**src/rtl/window_scan_ctrl.sv**
```systemverilog
// Raster sequencer for the 2R+1 line-buffer window generator: handshake, write strobe,
// window flag with centre coordinates, frame control. Optional WINDOW_SCAN_STALL_CNT_EN adds stall_cycles.
module window_scan_ctrl #(
  parameter int IMAGE_WIDTH  = 512,
  parameter int IMAGE_HEIGHT = 512,
  parameter int R            = 2,
  parameter int CW           = $clog2(IMAGE_WIDTH),
  parameter int RW           = $clog2(IMAGE_HEIGHT)
) (
  input  logic          clk,
  input  logic          rst_n,
  input  logic          start,
  input  logic          in_valid,
  input  logic [7:0]    in_data,
  output logic          in_ready,
  output logic          buf_write,
  output logic [7:0]    buf_data,
  output logic          win_valid,
  output logic [CW-1:0] win_col,
  output logic [RW-1:0] win_row,
  output logic          frame_busy,
  output logic          frame_done,
`ifdef WINDOW_SCAN_STALL_CNT_EN
  output logic [31:0]   stall_cycles,
`endif
  output logic [1:0]    dbg_state_o
);

  // Handshake: a pixel transfers on a rising edge where in_valid && in_ready are both high.
  typedef enum logic [1:0] {IDLE, FILL, RUN, DONE} state_t;

  localparam logic [CW-1:0] COL_LAST = CW'(IMAGE_WIDTH - 1);
  localparam logic [RW-1:0] ROW_LAST = RW'(IMAGE_HEIGHT - 1);
  localparam logic [CW-1:0] COL_EDGE = CW'(2 * R);
  localparam logic [RW-1:0] ROW_EDGE = RW'(2 * R);

  state_t        state_q;
  logic [CW-1:0] ci_q, ci_d;
  logic [RW-1:0] ri_q, ri_d;
  logic          in_ready_q, win_valid_q, frame_busy_q, frame_done_q;
  logic [CW-1:0] win_col_q;
  logic [RW-1:0] win_row_q;
  logic          accept, col_wrap, at_last, at_fill, in_win;

  always_comb begin
    // Reset gates the strobe so no write escapes in the cycle reset is applied.
    accept   = rst_n && in_valid && in_ready_q;
    col_wrap = (ci_q == COL_LAST);
    ci_d     = col_wrap ? '0 : ci_q + 1'b1;
    ri_d     = ri_q;
    if (col_wrap) ri_d = (ri_q == ROW_LAST) ? '0 : ri_q + 1'b1;
    at_last  = col_wrap && (ri_q == ROW_LAST);
    at_fill  = (ci_q == COL_EDGE) && (ri_q == ROW_EDGE);
    in_win   = (ci_q >= COL_EDGE) && (ri_q >= ROW_EDGE);
  end

  always_ff @(posedge clk) begin
    if (!rst_n) begin
      state_q      <= IDLE;
      ci_q         <= '0;
      ri_q         <= '0;
      in_ready_q   <= 1'b0;
      win_valid_q  <= 1'b0;
      win_col_q    <= '0;
      win_row_q    <= '0;
      frame_busy_q <= 1'b0;
      frame_done_q <= 1'b0;
    end else begin
      win_valid_q  <= 1'b0;
      frame_done_q <= 1'b0;
      if (accept) begin
        ci_q <= ci_d;
        ri_q <= ri_d;
        if (in_win) begin
          win_valid_q <= 1'b1;
          win_row_q   <= ri_q - RW'(R);
          win_col_q   <= ci_q - CW'(R);
        end
      end
      case (state_q)
        IDLE: if (start) begin
          state_q      <= FILL;
          in_ready_q   <= 1'b1;
          frame_busy_q <= 1'b1;
          ci_q         <= '0;
          ri_q         <= '0;
        end
        FILL, RUN: if (accept && at_last) begin
          state_q      <= DONE;
          in_ready_q   <= 1'b0;
          frame_done_q <= 1'b1;
        end else if (accept && at_fill && state_q == FILL) begin
          state_q <= RUN;
        end
        DONE: begin
          state_q      <= IDLE;
          frame_busy_q <= 1'b0;
        end
        default: state_q <= IDLE;
      endcase
    end
  end

`ifdef WINDOW_SCAN_STALL_CNT_EN
  logic [31:0] stall_q;
  always_ff @(posedge clk) begin
    if (!rst_n) stall_q <= '0;
    else if (state_q == IDLE && start) stall_q <= '0;
    else if ((state_q == FILL || state_q == RUN) && !in_valid && stall_q != 32'hFFFF_FFFF)
      stall_q <= stall_q + 32'd1;
  end
  assign stall_cycles = stall_q;
`endif

  assign in_ready    = in_ready_q;
  assign buf_write   = accept;
  assign buf_data    = accept ? in_data : 8'h00;
  assign win_valid   = win_valid_q;
  assign win_col     = win_col_q;
  assign win_row     = win_row_q;
  assign frame_busy  = frame_busy_q;
  assign frame_done  = frame_done_q;
  assign dbg_state_o = state_q;

endmodule

```
**config.mk**
```make
export PLATFORM = asap7
export DESIGN_NAME = window_scan_ctrl
export DESIGN_NICKNAME = d
export VERILOG_FILES = /design/src/rtl/window_scan_ctrl.sv
export SDC_FILE = /design/constraint.sdc
export NUM_CORES = 1
export LEC_CHECK = 0
export ABC_AREA = 1
export BUFFER_PORTS_ARGS = -buffer_cell BUFx3_ASAP7_75t_R
export CAP_MARGIN = 15
export CORE_MARGIN = 2.5
export CORE_UTILIZATION = 46
export CORNER = TC
export CTS_CLUSTER_SIZE = 10
export DETAILED_ROUTE_END_ITERATION = 10
export PLACE_DENSITY = 0.69
export SYNTH_ARGS = -nofsm -noshare
export SYNTH_HDL_FRONTEND = slang
export SYNTH_SLANG_ARGS = --single-unit
```
**constraint.sdc**
```tcl
# times in ps, capacitances in fF
create_clock -name clk -period 330 [get_ports clk]
set_clock_uncertainty 20 [all_clocks]
set_input_delay 66 -clock clk [delete_from_list [all_inputs] [get_ports clk]]
set_output_delay 66 -clock clk [all_outputs]
set_load 0.5 [all_outputs]
```
# After elaboration in Yosys (flattened, before gate mapping)
# Index checks and enable logic that the tools add are counted.
[op_classes]
n_addsub = 4
magnitude_cmp = 2
eq_ne = 10
muxes = 20
n_reduce_logical = 18
[op_table]
columns = ["cell", "count"]
rows = [
  ["9-bit two-way mux", 9],
  ["9-bit by 1-bit adder with 9-bit output, second input constant", 2],
  ["9-bit by 3-bit equality test with 1-bit output, second input constant", 2],
  ["9-bit equality test, second input constant", 2],
  ["9-bit by 3-bit >= comparator with 1-bit output, second input constant", 2],
  ["9-bit by 2-bit subtractor with 9-bit output, second input constant", 2],
  ["2-bit AND reduction", 5],
  ["1-bit logical AND", 8],
  ["8-bit two-way mux", 1],
  ["2-bit two-way mux", 3],
  ["2-bit case mux with 3 select lines", 1],
  ["2-bit equality test, second input constant", 2],
  ["1-bit two-way mux", 4],
  ["2-bit != test, second input constant", 2],
  ["1-bit case mux with 2 select lines", 2],
  ["2-bit nonzero test", 2],
  ["3-bit != test, second input constant", 1],
  ["3-bit AND reduction", 1],
  ["2-bit by 1-bit equality test with 1-bit output, second input constant", 1],
  ["2-bit zero test", 1],
  ["2-bit OR reduction", 1],
]
[word_totals]
register_bits = 42
input_bits = 12
out_inout_bits = 33
elab_cells = 63

# Depth between registers and ports, before layout
# Gate-level depths: netlist of run 1.
[depth]
ltp_word = 7
depth_mapped = 9
mapped_depth_nobuf = 8

# Worst setup path before layout of run 1
# OpenSTA, ideal clock, no wires.
[synth_timing]
path_kind = "register to register"
startpoint = "register ci_q[1]"
endpoint = "register ri_q[4]"
setup_ps = 20.1
arrival_time_ps = 234.7
required_ps = 289.9
slack_ps = 55.1
stages_incl_launch_ff = 8
path_buffers = 1
synth_period_minus_slack_ps = 274.9
path_cell_list = "DFFHQNx1 -> NOR2x1 -> NAND2x1 -> NOR2x2 -> NAND2x2 -> BUFx6f -> OA21x2 -> AND3x2"
[synth_via]
elab_chain_len = 5
[synth_lines]
columns = ["element", "line_no", "rtl"]
rows = [
  ["from (decl)", "38", "logic [CW-1:0] ci_q, ci_d;"],
  ["from (signal assigned)", "72", "ci_q <= ci_d;"],
  ["9-bit equality test (*)", "48", "col_wrap = (ci_q == COL_LAST);"],
  ["9-bit two-way mux (*)", "51", "if (col_wrap) ri_d = (ri_q == ROW_LAST) ? '0 : ri_q + 1'b1;"],
  ["9-bit two-way mux (*)", "71", "if (accept) begin"],
  ["9-bit two-way mux", "81", "IDLE: if (start) begin"],
  ["9-bit two-way mux (*)", "80", "case (state_q)"],
  ["to (signal assigned)", "73", "ri_q <= ri_d;"],
  ["to (decl)", "39", "logic [RW-1:0] ri_q, ri_d;"],
]
# Every way passes the cells marked *; elsewhere a longest branch is shown, timed or not.
# A chain may end at the register's enable or synchronous reset.

# Final worst setup path of run 1
[layout_timing]
startpoint = "register in_ready_q, in the netlist in_ready"
endpoint = "output port buf_data[1]"
[layout_via]
elab_chain_len = 2
[layout_lines]
columns = ["element", "line_no", "rtl"]
rows = [
  ["from (decl)", "40", "logic in_ready_q, win_valid_q, frame_busy_q, frame_done_q;"],
  ["from (signal assigned)", "62", "in_ready_q <= 1'b0;"],
  ["from (signal assigned)", "83", "in_ready_q <= 1'b1;"],
  ["from (signal assigned)", "90", "in_ready_q <= 1'b0;"],
  ["1-bit logical AND", "47", "accept = rst_n && in_valid && in_ready_q;"],
  ["8-bit two-way mux", "117", "assign buf_data = accept ? in_data : 8'h00;"],
  ["to (decl)", "17", "output logic [7:0] buf_data,"],
]
# No other way between the ends.

==> results of run 1 <==
==> cells by family after synthesis <==
| logic type | Yosys count | share of synthesized area |
|---|---|---|
| simple gates | 112 | 0.311 |
| compound gates | 62 | 0.191 |
| buf+inv | 61 | 0.103 |
| flops | 42 | 0.345 |
| xor+xnor | 11 | 0.0497 |
==> cell type report <==
class / count / area (sq um) / share of cell area
Tap cell: 62 / 1.81 / 0.0438
Sequential cell: 42 / 12.2 / 0.297
Clock inverter: 1 / 0.0729 / 0.00176
Multi-Input combinational cell: 185 / 19.6 / 0.474
Clock buffer: 7 / 0.875 / 0.0212
Timing Repair Buffer: 51 / 4.52 / 0.109
Inverter: 49 / 2.19 / 0.0529
==> power by group through the flow <==
| stage | clock, mW | sequential, mW | combinational (mW) |
|---|---|---|---|
| after floorplan | 0 | 0.176 | 0.0749 |
| after CTS | 0.102 | 0.169 | 0.0965 |
| after global placement | 0 | 0.176 | 0.0955 |
| after detailed placement | 0 | 0.176 | 0.0961 |
| after global routing | 0.107 | 0.170 | 0.102 |
| final | 0.101 | 0.169 | 0.0951 |
==> registers in the layout, indices dropped and copies added, names as in the netlist <==
register / count
ci_q: 9
dbg_state_o: 2
frame_busy: 1
frame_done: 1
in_ready: 1
ri_q: 9
win_col: 9
win_row: 9
win_valid: 1
==> worst max-delay path, delay by kind of cell, from the launching register on <==
| family | cells | cell delay (ps) |
|---|---|---|
| flops | 1 | 67 |
| simple gates | 2 | 83 |
| buf+inv | 1 | 17 |
==> Yosys cell counts <==
cell      count
NAND2x1      30
AND3x2        1
DFFHQNx1     42
INVx1        46
BUFx3         1
OA21x2        6
BUFx2         2
XNOR2x2       3
OAI21x1      17
OAI22x1       1
AOI21x1      23
OA211x2       2
INVx2         3
OR3x1         4
AND3x1        9
BUFx4f        2
NOR2x1       32
NAND2x2       4
BUFx6f        7
NOR3x1        2
AO21x1       13
AND2x2       12
OR5x1         1
XOR2x2        8
AND4x1        5
NAND3x2       1
NAND3x1       5
NOR2x2        3
OR2x2         3
==> per-layer routing <==
layer  wire (microns)  share of wire
M7                  0              0
M4                 61          0.099
M5                 18          0.029
M6                  0              0
M2                258           0.42
M3                279           0.45
==> final timing paths <==
path                            slack, ps               startpoint  cells past startpoint                           to
worst max register to register         27       ci_q[4]$_SDFF_PN0_                      8  dbg_state_o[0]$_SDFFE_PN0P_
worst min register to register         31  win_row[3]$_SDFFE_PN0P_                      1      win_row[3]$_SDFFE_PN0P_
worst max-delay path                   20    in_ready$_SDFFE_PN0P_                      3                  buf_data[1]
worst min-delay path                   24                    start                      4        in_ready$_SDFFE_PN0P_
==> metrics.cfg, run 1 <==
[setup_path]
critPathMaxStageDelay_ps = 67
critPathMaxFanout = 13
start_kind = flip-flop
cp_cell_sequence = NOR2x1 > AND2x2 > BUFx3
crit_type = reg -> out
critPathArrivalTime_ps = 224
slowest_stage = DFFHQNx1
required_ps = 244
endpoint_kind = output pin

[pwr]
seq_power_share = 0.463
p_leak_nw = 40.5
p_clk_frac = 0.277
p_per_area_mw_per_mm2 = 8840
pwr-share-comb = 0.260
vdd_drop_max_v = 0.00261
finalPower_mw = 0.365
switchingPower_mw = 0.113
p_int_mw = 0.253
swShare = 0.308

[placement]
port_buffers = 44
dp_hpwl_microns = 521
gp_congestion = 0.537
place_inst = 389
dpl_worst_slack_ps = 31.3
placed_cell_area_sq_um = 40.4

[logic_synthesis]
synth.yosys.seq_area_share = 0.345
synth_top_area_share = 0.345
ys_ff_latch = 42
synth_cell_type_count = 29
syn_inst = 288
syn_area_sq_um = 35.5
yosys_warnings = 1
synth_area_leaders = DFFHQNx1 (34%), NOR2x1 (7.9%), AOI21x1 (7.6%)
synth_area_leader_cell = DFFHQNx1
synth_nets = 300
postSynthAreaPerCell_sq_um = 0.123

[clock_network]
cts_tree = done
cts_inserted_buffers = 5
ctsLongestPathBuffers = 2
clkTransAtPathRegs_ps = 39
postCtsSetupBuffers = 0
cts_root_buf = BUFx2
worstSkewPairLatency_ps = 56
cts_hold_buf = 0
cts_resized = 0
h-tree-depth = 2
cts_num_sinks = 42

[floorplan]
die_y_microns = 13.8
die_w_microns = 13.8
rows = 31
ioPinCount = 45
initial_core_util = 0.485
core_area_sq_um = 73.2
die_area_sq_um = 190

[cells_and_area]
layout_common_cells = BUFx3 (50), INVx1 (46), DFFHQNx1 (42), NOR2x1 (32), NAND2x1 (30)
syn_to_final_growth_pct = 16.3
instances_no_fill = 397
antennaDiodeCount = 0
final_nets = 346
final_common_cell = BUFx3
final_area_sq_um = 41.3
postLayoutCoreUtil = 0.564
drive_above_1_share = 0.313
fillers = 426

[detailed_routing]
vias = 2262
route.detailed.drc = 0
drt-total-wl_microns = 618
first_iter_violations = 44
drt-pass1-iter-count = 2
wl_per_cell_microns = 1.56
ant_nets = 0
routed_via_density = 5.70

[sta]
fin_tns_setup_ps = 0
maxSlewViolCount = 0
hold_ws_ps = 23.7
worst_slack_ps = 20.4
finalCritPeriodShare = 0.938
relSlewSlack = 0.724
fin_crit_ps = 310
hold_violations = 0
setup_viol = 0
grt_setup_unrepaired = false
fmax_ghz = 3.23
tightest_slew_ps = 88.4

[global_route]
grt.total_usage = 0.0410
globalRoutem2Util = 0.0894
grt_max_degree = 36
top_usage_layer = M2
overflow = 0
first_global_vias = 2208
grt_pass1_wl_mm = 1.04
use_m3 = 0.0766
m4_usage = 0.0236

[job]
max_cap_violations = 0

[min_path]
hold_path.class = in -> reg

[run_status]
outcome = complete, no violations

No activity file was read; power rests on OpenSTA's default activity.
==> run 2, diff against run 1 <==
--- a/config.mk
+++ b/config.mk
@@ -13,7 +13,7 @@
 export CORNER = TC
 export CTS_CLUSTER_SIZE = 10
 export DETAILED_ROUTE_END_ITERATION = 10
-export PLACE_DENSITY = 0.69
+export PLACE_DENSITY = 0.72
 export SYNTH_ARGS = -nofsm -noshare
 export SYNTH_HDL_FRONTEND = slang
 export SYNTH_SLANG_ARGS = --single-unit
==> metrics.cfg, run 2 (synthesized netlist as in run 1, its figures left out) <==
[run_status]
outcome = complete, no violations

[detailed_routing]
vias = 2240
route.detailed.drc = 0
drt-total-wl_microns = 624
drt-pass1-iter-count = 4
first_iter_violations = 46
wl_per_cell_microns = 1.57
routed_via_density = 5.64
ant_nets = 0

[sta]
finalCritPeriodShare = 0.926
setup_viol = 0
relSlewSlack = 0.735
maxSlewViolCount = 0
fmax_ghz = 3.27
fin_tns_setup_ps = 0
tightest_slew_ps = 84.7
hold_ws_ps = 27.4
fin_crit_ps = 306
hold_violations = 0
grt_setup_unrepaired = false

[setup_path]
critical-path-top-delay-family = simple AND/OR/NAND/NOR gates
r2r-start = ci_q[6]$_SDFF_PN0_
endpoint_kind = output pin
critPathMaxStageDelay_ps = 66
rr_endpoint = ri_q[3]$_SDFF_PN0_
critPathArrivalTime_ps = 220
required_ps = 244
critPathMaxFanout = 13
crit_type = reg -> out
slowest_stage = DFFHQNx1
cp_cell_sequence = NOR2x1 > AND2x2 > BUFx3
r2r_setup_slack_ps = 38
reg2reg_depth = 8
critPathBufInv = 1
start_kind = flip-flop

[clock_network]
cts_num_sinks = 42
h-tree-depth = 2
cts_root_buf = BUFx2
cts_hold_buf = 0
ctsLongestPathBuffers = 2
worstSkewPairLatency_ps = 54
cts_inserted_buffers = 5
cts_tree = done
postCtsSetupBuffers = 0
cts_resized = 0
clkTransAtPathRegs_ps = 38

[pwr]
vdd_drop_max_v = 0.00244
seq_power_share = 0.480
switchingPower_mw = 0.108
p_clk_frac = 0.251
pwr-share-comb = 0.269
p_leak_nw = 40.4
p_int_mw = 0.244
swShare = 0.308
p_per_area_mw_per_mm2 = 8550
finalPower_mw = 0.352

[placement]
dp_hpwl_microns = 526
gp_congestion = 0.553
port_buffers = 44

[job]
max_cap_violations = 0

[floorplan]
initial_core_util = 0.485
core_area_sq_um = 73.2
die_area_sq_um = 190
rows = 31
ioPinCount = 45
die_y_microns = 13.8
die_w_microns = 13.8

[global_route]
grt_max_degree = 36
grt.total_usage = 0.0413
first_global_vias = 2183
overflow = 0
grt_pass1_wl_mm = 1.05

[cells_and_area]
drive_above_1_share = 0.313
multi_input_area_sq_um = 19.6
final_nets = 347
seq_area_sq_um = 12.2
syn_to_final_growth_pct = 16.1
antennaDiodeCount = 0
postLayoutCoreUtil = 0.563
fillers = 421
layout_common_cells = BUFx3 (51), INVx1 (46), DFFHQNx1 (42), NOR2x1 (32), NAND2x1 (30)
final_common_cell = BUFx3

[min_path]
hold_path.class = in -> reg
min_delay_path_depth = 4
min_to = in_ready$_SDFFE_PN0P_
min_from = start

run 2: changes by cell type in the layout (fill, tap and decap cells not counted):
cell | previous run | this run
BUFx3 | 50 | 51
INVx3 | 1 | 0
BUFx2 | 6 | 5
BUFx24 | 1 | 0
BUFx10 | 0 | 2
run 2: worst max-delay path by stage:
stage	from	end	cells past startpoint
floorplan	ci_q[1]$_SDFF_PN0_	ri_q[4]$_SDFF_PN0_	7
global placement	rst_n	ri_q[3]$_SDFF_PN0_	8
detailed placement	rst_n	ri_q[3]$_SDFF_PN0_	8
CTS	in_ready$_SDFFE_PN0P_	buf_data[6]	3
global route	in_ready$_SDFFE_PN0P_	buf_data[7]	3
finish	in_ready$_SDFFE_PN0P_	buf_data[5]	3
run 2: power by group through the flow:
stage / combinational (mW) / clock, mW / sequential [mW]
after floorplan: 0.0749 / 0 / 0.176
after detailed placement: 0.0959 / 0 / 0.176
after global routing: 0.102 / 0.0951 / 0.170
final: 0.0948 / 0.0886 / 0.169
after CTS: 0.0963 / 0.0910 / 0.169
after global placement: 0.0953 / 0 / 0.176
run 2: per-layer routing:
metal | routed length (microns) | global-route usage | part of all wire | up-vias
M3 | 271 | 0.0739 | 0.43 | 90
M1 | - | - | - | 994
M2 | 275 | 0.0943 | 0.44 | 1128
M5 | 24 | 0.0115 | 0.038 | 0
M4 | 52 | 0.0222 | 0.083 | 28
M7 | 0 | 0 | 0 | -
M6 | 0 | 0 | 0 | 0
run 2: worst reg2reg max path, stage by stage, from the launching register on:
cell      delay (ps)
DFFHQNx1          80
NOR2x1            29
NAND2x1           18
NOR2x1            24
NAND2x2           27
BUFx3             30
NOR2x1            12
AO21x1            26
AOI21x1           13
run 2: metrics by stage:
stage | instances | instance area, sq um | worst slack, ps
2_1_floorplan | 288 | 35.5 | 55.1
4_1_cts | 397 | 41.2 | 22.5
5_1_grt | 397 | 41.2 | 13.6
3_5_place_dp | 390 | 40.4 | 42.1
3_3_place_gp | 390 | 40.4 | 44.2
6_report | 397 | 41.2 | 24.4
run 2: layout make-up:
| class | instances | area share |
|---|---|---|
| Clock buffer | 7 | 0.0187 |
| Inverter | 49 | 0.0531 |
| Multi-Input combinational cell | 185 | 0.475 |
| Sequential cell | 42 | 0.297 |
| Tap cell | 62 | 0.0439 |
| Timing Repair Buffer | 52 | 0.112 |
